### config.mk
export PLATFORM = ihp-sg13g2
export DESIGN_NAME = spi_segment_frontend
export DESIGN_NICKNAME = d
export VERILOG_FILES = /design/src/rtl/spi_segment_frontend.sv
export SDC_FILE = /design/constraint.sdc
export NUM_CORES = 1
export LEC_CHECK = 0
export ABC_AREA = 1
export BUFFER_PORTS_ARGS = -buffer_cell sg13g2_buf_2
export CORE_AREA = 20 20 146 149
export CTS_BUF_LIST = sg13g2_buf_4 sg13g2_buf_8 sg13g2_buf_16
export DETAILED_ROUTE_END_ITERATION = 10
export DIE_AREA = 0 0 166 169
export PLACE_DENSITY = 0.74
export SLEW_MARGIN = 25
export SYNTH_ARGS = -nofsm -noshare
export SYNTH_HDL_FRONTEND = slang
export SYNTH_SLANG_ARGS = --single-unit
### constraint.sdc
create_clock -name clk -period 1.8 [get_ports clk]
set_clock_uncertainty 0.2 [all_clocks]
set_input_delay 0.18 -clock clk [delete_from_list [all_inputs] [get_ports clk]]
set_output_delay 0.18 -clock clk [all_outputs]
set_load 0.02 [all_outputs]
### src/rtl/spi_segment_frontend.sv
// spi_segment_frontend: decodes the SPI host byte stream per frame,
// assembles fixed-size records and pushes them atomically downstream.
`timescale 1ns/1ps
module spi_segment_frontend #(
    parameter int RECORD_BYTES = 4,
    parameter int COUNT_BITS   = 16
) (
    input  logic                      clk,
    input  logic                      rst_n,
    input  logic                      spi_cs,
    input  logic [7:0]                rx_data,
    input  logic                      rx_valid,
    output logic [7:0]                tx_data,
    input  logic [7:0]                free_slots,
    input  logic                      rec_ready,
    output logic                      rec_valid,
    output logic [8*RECORD_BYTES-1:0] rec_data,
    output logic                      fifo_flush,
    output logic [7:0]                flags,
    output logic [COUNT_BITS-1:0]     rec_count
);

    localparam int RW = 8 * RECORD_BYTES;
    localparam int IW = (RECORD_BYTES > 1) ? $clog2(RECORD_BYTES) : 1;
    localparam logic [IW-1:0] LAST = IW'(RECORD_BYTES - 1);

    typedef enum logic [2:0] {
        S_IDLE,
        S_CMD,
        S_WRITE,
        S_STATUS,
        S_DRAIN
    } state_t;

    state_t        state;
    state_t        state_nxt;
    logic [IW-1:0] idx;
    logic [RW-1:0] asm_buf;
    logic [RW-1:0] asm_nxt;
    logic [2:0]    flg;
    logic [2:0]    flg_set;
    logic [2:0]    flg_nxt;
    logic          flg_clr;
    logic          push;
    logic          flush;
    logic          wr_start;
    logic          wr_byte;
    logic [7:0]    tx_nxt;

    // Command decode, write assembly and flag updates for this cycle
    always_comb begin
        state_nxt = state;
        flg_set   = 3'b000;
        flg_clr   = 1'b0;
        push      = 1'b0;
        flush     = 1'b0;
        wr_start  = 1'b0;
        wr_byte   = 1'b0;
        asm_nxt   = asm_buf;
        for (int i = 0; i < RECORD_BYTES; i++) begin
            if (idx == IW'(i)) asm_nxt[i*8 +: 8] = rx_data;
        end
        if (spi_cs) begin
            state_nxt = S_IDLE;
            if (state == S_WRITE && idx != '0) flg_set[1] = 1'b1;
        end else begin
            unique case (state)
                S_IDLE: state_nxt = S_CMD;
                S_CMD: begin
                    if (rx_valid) begin
                        unique case (rx_data)
                            8'h00: state_nxt = S_CMD;
                            8'h01: state_nxt = S_STATUS;
                            8'h02: begin
                                state_nxt = S_WRITE;
                                wr_start  = 1'b1;
                            end
                            8'h03: flg_clr = 1'b1;
                            8'h04: flush = 1'b1;
                            default: begin
                                flg_set[2] = 1'b1;
                                state_nxt  = S_DRAIN;
                            end
                        endcase
                    end
                end
                S_WRITE: begin
                    if (rx_valid) begin
                        wr_byte = 1'b1;
                        if (idx == LAST) begin
                            if (rec_ready) push = 1'b1;
                            else flg_set[0] = 1'b1;
                        end
                    end
                end
                S_STATUS: if (rx_valid) state_nxt = S_CMD;
                S_DRAIN: state_nxt = S_DRAIN;
                default: state_nxt = S_IDLE;
            endcase
        end
        flg_nxt = (flg_clr ? 3'b000 : flg) | flg_set;
        unique case (1'b1)
            state_nxt == S_STATUS: tx_nxt = {5'b0, flg_nxt};
            state_nxt == S_DRAIN:  tx_nxt = 8'h00;
            default:               tx_nxt = free_slots;
        endcase
    end

    // State, byte index, assembly buffer and all registered outputs
    always_ff @(posedge clk or negedge rst_n) begin
        if (!rst_n) begin
            state      <= S_IDLE;
            idx        <= '0;
            asm_buf    <= '0;
            flg        <= 3'b000;
            tx_data    <= 8'h00;
            rec_valid  <= 1'b0;
            rec_data   <= '0;
            fifo_flush <= 1'b0;
            rec_count  <= '0;
        end else begin
            state      <= state_nxt;
            flg        <= flg_nxt;
            tx_data    <= tx_nxt;
            rec_valid  <= push;
            fifo_flush <= flush;
            if (spi_cs || wr_start) begin
                idx <= '0;
            end else if (wr_byte) begin
                asm_buf <= asm_nxt;
                idx     <= (idx == LAST) ? '0 : idx + IW'(1);
            end
            if (push) begin
                rec_data  <= asm_nxt;
                rec_count <= rec_count + COUNT_BITS'(1);
            end
        end
    end

    assign flags = {5'b00000, flg};

endmodule

==> metrics, run 1 <==
routed length on Metal4 ~180 µm; initial antenna violation count 0; drt pass-1 iters 4; Synth warnings 1; CTS tree built; gr usage total 7.18%; sequential area share after synthesis 61.7%; hold crit path type in2reg; Critical Path RT 1.94 ns; fin crit period roughly 1.7 ns; Seq. cell area around 4800 µm²; Clock Latency Late Sink approximately 0.46 ns; area of the multi-input gates 2680 µm²; most frequent cells in the layout dfrbpq_1 (98), buf_2 (82), nand2_1 (67), mux2_1 (56), inv_1 (48); first-pass GRT wire length 22800 µm; critical path capture point type register; Cells after Synth 394; cell area after synthesis 7780 µm²; Final Hold Viols 0; Port Buffers 81; Yosys top cell area share 61.7%; number of fill cells in the layout 730; drt via density between 5 and 6; Max Slew Vio Count 0; die width between 150 and 200 µm; CTS Sinks around 100; peak supply drop roughly 8500 µV; Critical Path AT about 1.9 ns; Die Y approximately 170 µm; hpwl dp 10800 µm; Synth Register Bits between 90 and 100; max-fanout violation count 1; WL Metal3 around 6300 µm; 1st-iter DRT viols approximately 100; Setup crit start kind register; Setup Crit Path Kind reg2reg; Post-route DRC 0; critical path peak fanout 5; top cells by area, synth dfrbpq_1 (62%), mux2_1 (13%), nand2_1 (6.3%); total global routing overflow 0; Finish-stage setup viols 0; worst rel slew slack between 80 and 90%; pin count of the biggest net entering global routing 17; # IOs 87; cell area after layout 10100 µm²; Max Fclk about 580 MHz; post-route ant nets 0; Via Count about 3300; most common cell after layout, fill and taps aside dfrbpq_1; violated checks max-fanout violations; period utilization a little over nine tenths; pwr/cell area 507 nW/µm²; FP Rows 33; initial core utilization between 40 and 50%; tap cells 0; Worst Tran Pin Value 0.332 ns; Total Power roughly 5.1 mW; wl on Metal2 about 8000 µm; drt wl/cell approximately 26 µm; Antenna diodes 0; RePlAce Congestion ~0.55; CTS Buf Count 17; Die ar. 28100 µm²; area growth from synthesis to final layout 29.9%; Longest Clk Path Bufs 2; area post-placement between 8000 and 9000 µm²; Leak around 430 nW; final WL 14700 µm; max-cap violations 0; outcome finished with violations; CTS clk-pin slew, worst paths 0.04 ns; ratio of cells with drive above 1 in the final layout 19.1%; Netlist cell types 22; final net count 579; Clock H-tree levels 4; CTS root buffer buf_4; mean area per synthesized cell between 15 and 20 µm²; leading area contributor after synthesis dfrbpq_1; number of global-route vias before repair 3463; Core Region about 16000 µm²
## what timing repair did
action                     CTS  global route
gates resized for setup      0             7
setup endpoints to repair    0             6
setup buffers                0             9
hold endpoints to repair   104             0
hold buffers                30             0
## flip-flops by register name, summed over array words and instances (netlist names)
name,flops
state,3
idx,2
rec_count,16
asm_buf,32
flg,3
rec_valid,1
rec_data,32
fifo_flush,1
tx_data,8
## worst max-delay path, cell delays in order (launching register included)
cell      delay [ns]
dfrbpq_1        0.23
nor3_1          0.18
nand3_1         0.14
buf_4           0.11
nor2_1          0.08
nand4_1         0.17
nor3_1          0.21
nand4_1         0.15
xnor2_1         0.12
## layout make-up
type,instances,share of cell area (%)
Multi-Input combinational cell,243,26.5
Inverter,35,1.90
Sequential cell,98,47.5
Tie cell,5,0.359
Clock inverter,14,0.754
Timing Repair Buffer,158,15.7
Clock buffer,17,7.32
## path summary, 6_finish.rpt
path                       cells after the start  slack (ns)             to           from
min                                            3        0.05     tx_data[5]  free_slots[5]
max                                            8        0.09  rec_count[15]       state[2]
min in group asynchronous                      2        0.13     tx_data[3]          rst_n
max in group asynchronous                      4        0.77    asm_buf[11]          rst_n
max reg2reg                                    8        0.09  rec_count[15]       state[2]
min reg2reg                                    1        0.09  rec_count[15]  rec_count[15]
## per-layer routing
layer   global-route usage (%)  part of all wire [%]
Metal2                    18.6                    56
Metal3                    11.1                    43
Metal4                       0                   1.2
Metal5                       0                     0
## report_power, final
group	internal (mW)	switching (mW)	total (mW)
combinational	0.0734	0.0902	0.164
sequential	2.92	0.00517	2.93
clock	1.38	0.652	2.03
total	4.38	0.748	5.13
## synthesized netlist by cell type
cell / number
nor2b_1: 11
nand2b_1: 3
buf_4: 1
nor3_1: 4
nor3_2: 2
and3_1: 1
dfrbpq_1: 98
nand2_2: 1
nand3_1: 13
xor2_1: 4
buf_1: 16
nor2_1: 17
nor4_1: 1
inv_1: 35
xnor2_1: 8
nand4_1: 5
mux2_1: 56
nand2_1: 68
a21oi_1: 3
and2_1: 1
tielo: 1
o21ai_1: 45
## cells by family (layout without fill, tap and decap cells)
| kind of cell | after synthesis | count (layout) | share of synthesized area, % |
|---|---|---|---|
| simple gates | 127 | 127 | 13.2 |
| flops | 98 | 98 | 61.7 |
| mux | 56 | 56 | 13.1 |
| buf+inv | 52 | 224 | 4.13 |
| compound gates | 48 | 48 | 5.59 |
| xor+xnor | 12 | 12 | 2.24 |
| other cells | 1 | 5 | 0.0932 |
## stage by stage
step	setup slack, ns	hold slack [ns]	util, %	TNS [ns]	cells
finish	0.0891	0.0476	64.5	0	570
global route	-0.0224	0.0117	64.5	-0.0224	570
CTS	0.0275	0.00221	63.8	0	561
detailed placement	0.0708	0.0804	55.4	0	500
global placement	0.155	0.0725	55.4	0	500
floorplan	0.305	0.0701	-	0	398
No activity file was read; power rests on OpenSTA's default activity.
==> run 2: changes to the inputs <==
--- a/config.mk
+++ b/config.mk
@@ -7,11 +7,12 @@
 export LEC_CHECK = 0
 export ABC_AREA = 1
 export BUFFER_PORTS_ARGS = -buffer_cell sg13g2_buf_2
-export CORE_AREA = 20 20 146 149
+export CORE_AREA = 20 20 140 143
 export CTS_BUF_LIST = sg13g2_buf_4 sg13g2_buf_8 sg13g2_buf_16
 export DETAILED_ROUTE_END_ITERATION = 10
-export DIE_AREA = 0 0 166 169
-export PLACE_DENSITY = 0.74
+export DIE_AREA = 0 0 160 163
+export HOLD_SLACK_MARGIN = 0.03
+export PLACE_DENSITY = 0.81
 export SLEW_MARGIN = 25
 export SYNTH_ARGS = -nofsm -noshare
 export SYNTH_HDL_FRONTEND = slang
==> constraint.sdc (replaced) <==
create_clock -name clk -period 1.8 [get_ports clk]
set_clock_uncertainty 0.2 [all_clocks]
set_input_delay 0.09 -clock clk [delete_from_list [all_inputs] [get_ports clk]]
set_output_delay 0.09 -clock clk [all_outputs]
set_load 0.02 [all_outputs]
==> run 2 against run 1 <==
The run ends with max-fanout violations, negative setup slack unresolved. Routed wire length up 25%. Cell count up 2.5%. Die area down 7.0%. Critical path type is now in2reg.
==> metrics, run 2 (synthesis gave the netlist of run 1 again) <==
CTS clk-pin slew, worst paths 0.04 ns (about the same); Final Hold Viols 0 (unchanged); start point of the critical path rx_data[6] (was state[2]); Antenna diodes 0 (unchanged); RePlAce Congestion 0.514 (was 0.549); hpwl dp 11100 µm (was 10800 µm); most frequent cells in the layout dfrbpq_1 (95), buf_2 (81), nand2_1 (63), mux2_1 (56), buf_1 (52) (was dfrbpq_1 (98), buf_2 (82), nand2_1 (67), mux2_1 (56), inv_1 (48)); crit-path leading delay family simple AND/OR/NAND/NOR gates (unchanged); Via Count 3730 (was 3281); number of fill cells in the layout 543 (was 730); CTS Buf Count 17 (unchanged); ratio of cells with drive above 1 in the final layout 21.1% (was 19.1%); 1st-iter DRT viols 309 (was 99); slowest stage cell on the critical path dlygate4sd3_1 (was dfrbpq_1); area post-placement 8690 µm² (was 8700 µm²); Longest Clk Path Bufs 2 (unchanged); internal power 4.39 mW (was 4.38 mW); Port Buffers 81 (unchanged); cell area after layout 10300 µm² (was 10100 µm²); Post-route DRC 0 (unchanged); FP Rows 31 (was 33); Total Power 5.19 mW (was 5.13 mW); drt pass-1 iters 5 (was 4); max-fanout violation count 1 (unchanged); violated checks max-fanout violations, negative setup slack (was max-fanout violations); Psw 800 µW (was 748 µW); Max Fclk 541 MHz (was 584 MHz); Core Region 14000 µm² (was 15700 µm²); hold crit path type reg2reg (was in2reg); drt via density 6.39 (was 5.76); critical path buffer and inverter count 4 (was 1); most common cell after layout, fill and taps aside dfrbpq_1 (unchanged); initial core utilization 55.6% (was 49.6%); number of global-route vias before repair 3536 (was 3463); slowest stage delay, CP 0.40 ns (was 0.23 ns); Finish-stage setup viols 1 (was 0); fin crit period 1.85 ns (was 1.71 ns); CTS tree built (unchanged); clock share of power 39.8% (was 39.7%); die width 160 µm (was 166 µm); total global routing overflow 0 (unchanged); source of the worst hold timing path rec_count[15] (was free_slots[5]); gr usage total 8.90% (was 7.18%); pin count of the biggest net entering global routing 17 (unchanged); Setup crit start kind input port (was register); combinational share of power 3.7% (was 3.2%); initial antenna violation count 0 (unchanged); Critical Path RT 1.95 ns (was 1.94 ns); outcome finished with violations (unchanged); critical path, cell by cell dlygate4sd3_1 > buf_2 > inv_2 > nand2_2 > nor4_2 > nand4_1 > nand3_1 > nor2b_2 > nor2b_2 > nand3_1 > dlygate4sd3_1 > nand2_1 (was nor3_1 > nand3_1 > buf_4 > nor2_1 > nand4_1 > nor3_1 > nand4_1 > xnor2_1); pwr/cell area 503 nW/µm² (was 507 nW/µm²); Largest regs asm_buf: 32 flops, rec_data: 32 flops, rec_count: 16 flops (unchanged); Die ar. 26100 µm² (was 28100 µm²); Clock Latency Late Sink 0.47 ns (was 0.46 ns); Setup WS pre-CTS 0.0530 ns (was 0.0708 ns); Final Util 73.7% (was 64.5%); drt wl/cell 31.5 µm (was 25.8 µm); critical path capture point type register (unchanged); final WL 18400 µm (was 14700 µm); Final WS setup -0.0491 ns (was 0.0891 ns); CTS root buffer buf_4 (unchanged); period utilization 103% (was 95.0%); tap cells 0 (unchanged); Setup Crit Path Kind in2reg (was reg2reg); Die Y 163 µm (was 169 µm); max-cap violations 0 (unchanged); # IOs 87 (unchanged); first-pass GRT wire length 25800 µm (was 22800 µm); Worst Tran Pin Value 0.333 ns (was 0.332 ns); CTS Sinks 98 (unchanged); peak supply drop 6710 µV (was 8510 µV); Critical Path AT 1.99 ns (was 1.85 ns); area growth from synthesis to final layout 32.6% (was 29.9%); Critical R2R Launch state[2] (unchanged); Leak 325 nW (was 432 nW); switching portion of total power 15.4% (was 14.6%); final net count 593 (was 579); Clock H-tree levels 4 (unchanged); critical path peak fanout 5 (unchanged); Max Slew Vio Count 0 (unchanged); Sequential Power Share 56.5% (was 57.1%); worst rel slew slack 86.7% (was 86.8%); post-route ant nets 0 (unchanged)
-- run 2: changes by cell type in the layout (fill, tap and decap cells not counted), sizes merged --
cell | before | now
dlygate4sd3 | 29 | 36
dlygate4sd2 | 1 | 2
buf | 145 | 151
-- run 2: worst paths after layout --
kind	slack, ns	depth (start not counted)	end
max in group asynchronous	0.86	4	rec_data[15]
max reg2reg	0.02	9	tx_data[1]
min reg2reg	0.09	1	rec_count[15]
max	-0.05	12	tx_data[0]
min in group asynchronous	0.16	3	asm_buf[20]
min	0.09	1	rec_count[15]
-- run 2: power groups by stage --
stage / Sequential [mW] / Clock, mW / Combinational [mW]
2_1_floorplan: 2.97 / 0 / 0.0381
3_5_place_dp: 2.96 / 0 / 0.123
4_1_cts: 2.93 / 2.06 / 0.174
3_3_place_gp: 2.96 / 0 / 0.119
6_report: 2.93 / 2.07 / 0.191
5_1_grt: 2.93 / 2.16 / 0.203
-- run 2: area by class of cell --
type                    count  area, µm²  share of cell area [%]
clock buffers              17        740                    7.17
multi-input cells         243       2720                    26.4
repair buffers            172       1740                    16.9
tie cells                   5       36.3                   0.352
flip-flops and latches     98       4810                    46.6
clock inverters            14       76.2                   0.738
inverters                  35        196                    1.90
-- run 2: through the flow --
| stage | hold WS, ns | setup TNS (ns) | std cells |
|---|---|---|---|
| after detailed placement | 0.0444 | 0 | 500 |
| final | 0.0865 | -0.0491 | 584 |
| after global placement | 0.0437 | 0 | 500 |
| after CTS | 0.0633 | 0 | 570 |
| after global routing | 0.0894 | -0.272 | 584 |
| after floorplan | -0.0199 | 0 | 398 |
-- run 2: worst reg2reg max path, delay by kind of cell, from the launching register on --
family	cells	stage delay (ns)
flip-flops	1	0.23
AND/OR/NAND/NOR	6	0.67
AO/OA/AOI/OAI	1	0.06
buffers and inverters	2	0.51
-- run 2: metal layers --
metal / part of all wire, % / routed length (µm) / global-route usage [%]
Metal5: 0.043 / 8 / 0
Metal4: 10 / 1910 / 0.918
Metal3: 38 / 6910 / 12.1
Metal2: 52 / 9590 / 24.3
-- run 2: timing repair --
| item | 4_1_cts | 5_1_grt |
|---|---|---|
| endpoints found under the setup margin | 0 | 18 |
| resized for setup | 0 | 23 |
| hold endpoints to repair | 125 | 0 |
| hold buffers | 39 | 0 |
| setup buffers | 0 | 15 |
==> run 3: changes to the inputs <==
--- a/config.mk
+++ b/config.mk
@@ -7,12 +7,15 @@
 export LEC_CHECK = 0
 export ABC_AREA = 1
 export BUFFER_PORTS_ARGS = -buffer_cell sg13g2_buf_2
-export CORE_AREA = 20 20 140 143
+export CELL_PAD_IN_SITES_DETAIL_PLACEMENT = 0
+export CELL_PAD_IN_SITES_GLOBAL_PLACEMENT = 2
+export CORE_AREA = 20 20 165 168
 export CTS_BUF_LIST = sg13g2_buf_4 sg13g2_buf_8 sg13g2_buf_16
 export DETAILED_ROUTE_END_ITERATION = 10
-export DIE_AREA = 0 0 160 163
+export DIE_AREA = 0 0 185 188
+export GPL_ROUTABILITY_DRIVEN = 0
 export HOLD_SLACK_MARGIN = 0.03
-export PLACE_DENSITY = 0.81
+export PLACE_DENSITY = 0.8
 export SLEW_MARGIN = 25
 export SYNTH_ARGS = -nofsm -noshare
 export SYNTH_HDL_FRONTEND = slang
==> run 3 against run 2 <==
The run ends with max-fanout violations unresolved. Combinational power shrank 14%. Cell count shrank 3.8%. Register-to-register slack gained 0.14 ns. Sequential share of layout area rose by 1.2 points. Die area is 33% higher. Total power down 1.6%.
==> metrics, run 3 (synthesis gave the netlist of run 1 again) <==
Final TNS setup 0 ns (was -0.0491 ns); Worst R2R Setup Slack 0.16 ns (was 0.02 ns); Setup Crit Path Kind in2reg (unchanged); Port Buffers 81 (unchanged); slowest stage delay, CP 0.37 ns (was 0.40 ns); Worst Tran Pin Value 0.245 ns (was 0.333 ns); peak supply drop 8060 µV (was 6710 µV); total global routing overflow 0 (unchanged); area growth from synthesis to final layout 29.1% (was 32.6%); Max Slew Vio Count 0 (unchanged); # IOs 87 (unchanged); CTS tree built (unchanged); worst reg2reg path endpoint tx_data[0] (was tx_data[1]); CTS Buf Count 17 (unchanged); CTS root buffer buf_8 (was buf_4); Longest Clk Path Bufs 2 (unchanged); 1st-iter DRT viols 129 (was 309); Critical Path RT 1.77 ns (was 1.95 ns); Max Fclk 590 MHz (was 541 MHz); first-pass GRT wire length 23000 µm (was 25800 µm); post-route ant nets 0 (unchanged); Die ar. 34800 µm² (was 26100 µm²); Crit path depth 13 (was 12); most frequent cells in the layout dfrbpq_1 (98), buf_2 (83), nand2_1 (65), mux2_1 (56), inv_1 (46) (was dfrbpq_1 (95), buf_2 (81), nand2_1 (63), mux2_1 (56), buf_1 (52)); final WL 15100 µm (was 18400 µm); violated checks max-fanout violations (was max-fanout violations, negative setup slack); Critical R2R Launch state[1] (was state[2]); FP Rows 38 (was 31); worst rel slew slack 90.2% (was 86.7%); critical path, cell by cell dlygate4sd3_1 > buf_2 > nor3_2 > nand2_2 > nor2_2 > nor2_1 > nand3_1 > and2_1 > nand2_2 > inv_1 > nand2_1 > nand2_1 > dlygate4sd3_1 (was dlygate4sd3_1 > buf_2 > inv_2 > nand2_2 > nor4_2 > nand4_1 > nand3_1 > nor2b_2 > nor2b_2 > nand3_1 > dlygate4sd3_1 > nand2_1); hpwl dp 11400 µm (was 11100 µm); tap cells 0 (unchanged); number of global-route vias before repair 3360 (was 3536); crit-path leading delay family buffers and inverters (was simple AND/OR/NAND/NOR gates); outcome finished with violations (unchanged); critical path capture point type register (unchanged); critical path buffer and inverter count 4 (unchanged); R2R depth 9 (unchanged); hold crit path type in2reg (was reg2reg); final net count 571 (was 593); drt via density 5.60 (was 6.39); Finish-stage setup viols 0 (was 1); crit path capture tx_data[0] (unchanged); die width 185 µm (was 160 µm); CTS clk-pin slew, worst paths 0.03 ns (was 0.04 ns); Setup WS pre-CTS 0.147 ns (was 0.0530 ns); max-cap violations 0 (unchanged); pwr/cell area 508 nW/µm² (was 503 nW/µm²); drt wl/cell 26.9 µm (was 31.5 µm); period utilization 94.2% (was 103%); initial core utilization 37.5% (was 55.6%); gr usage total 5.89% (was 8.90%); Core Region 20800 µm² (was 14000 µm²); drt pass-1 iters 4 (was 5); critical path peak fanout 5 (unchanged); Largest regs asm_buf: 32 flops, rec_data: 32 flops, rec_count: 16 flops (unchanged); RSZ-0062 raised after global routing false; start point of the critical path rx_data[3] (was rx_data[6]); Via Count 3147 (was 3730); max-fanout violation count 1 (unchanged); Final WS setup 0.105 ns (was -0.0491 ns); fin crit period 1.70 ns (was 1.85 ns); Clock Latency Late Sink 0.29 ns (was 0.47 ns); slowest stage cell on the critical path dlygate4sd3_1 (unchanged); most common cell after layout, fill and taps aside dfrbpq_1 (unchanged); CTS Sinks 98 (unchanged); Setup crit start kind input port (unchanged); Final Hold Viols 0 (unchanged); ratio of cells with drive above 1 in the final layout 20.8% (was 21.1%); Leak 737 nW (was 325 nW); Post-route DRC 0 (unchanged); Critical Path AT 1.67 ns (was 1.99 ns); Die Y 188 µm (was 163 µm); pin count of the biggest net entering global routing 17 (unchanged); initial antenna violation count 0 (unchanged); Antenna diodes 0 (unchanged); Clock H-tree levels 4 (unchanged); hold path cells 7 (was 1)
[run 3: repair_timing]
item / 4_1_cts / 5_1_grt
hold endpoints to repair: 61 / 0
hold buffers: 27 / 0
gates resized for setup: 0 / 13
setup buffers: 0 / 3
setup endpoints to repair: 0 / 9
[run 3: worst min path at each step]
stage / endpoint / slack (ns) / startpoint
detailed placement: tx_data[5] / 0.05 / free_slots[5]
CTS: rec_data[23] / 0.03 / rx_data[7]
global placement: tx_data[4] / 0.05 / free_slots[4]
floorplan: tx_data[3] / -0.02 / free_slots[3]
global route: flg[2] / 0.06 / rx_data[4]
finish: flg[2] / 0.04 / rx_data[4]
[run 3: final cells by class]
class                           count  area [µm²]
Inverter                           35         196
Clock inverter                     14        76.2
Fill cell                        1193       10700
Tie cell                            5        36.3
Clock buffer                       17         749
Timing Repair Buffer              150        1500
Multi-Input combinational cell    243        2690
Sequential cell                    98        4800
[run 3: power by group]
group / internal [mW] / switching [mW]
combinational: 0.0726 / 0.0910
sequential: 2.93 / 0.00484
clock: 1.35 / 0.653
[run 3: routing by layer]
metal / vias up / share of wire [%] / wire [µm] / global-route usage, %
Metal5: - / 0 / 0 / 0
Metal1: 1694 / - / - / -
Metal4: 0 / 0.96 / 145 / 0
Metal2: 1420 / 56 / 8400 / 14.8
Metal3: 33 / 43 / 6570 / 9.33
[run 3: worst min-delay path: cells and delay by family]
kind | cells | cell delay (ns)
AND/OR/NAND/NOR | 6 | 0.30
buffers and inverters | 1 | 0.07
[run 3: stage by stage]
step	area [µm²]	hold WS (ns)	power, mW	util, %	instances
after detailed placement	8720	0.0461	3.09	42.0	501
after global routing	10100	0.0605	5.24	48.4	562
after floorplan	7810	-0.0199	3.01	-	398
final	10100	0.0443	5.11	48.4	562
after CTS	9980	0.0336	5.15	48.1	559
after global placement	8720	0.0483	3.09	42.0	501
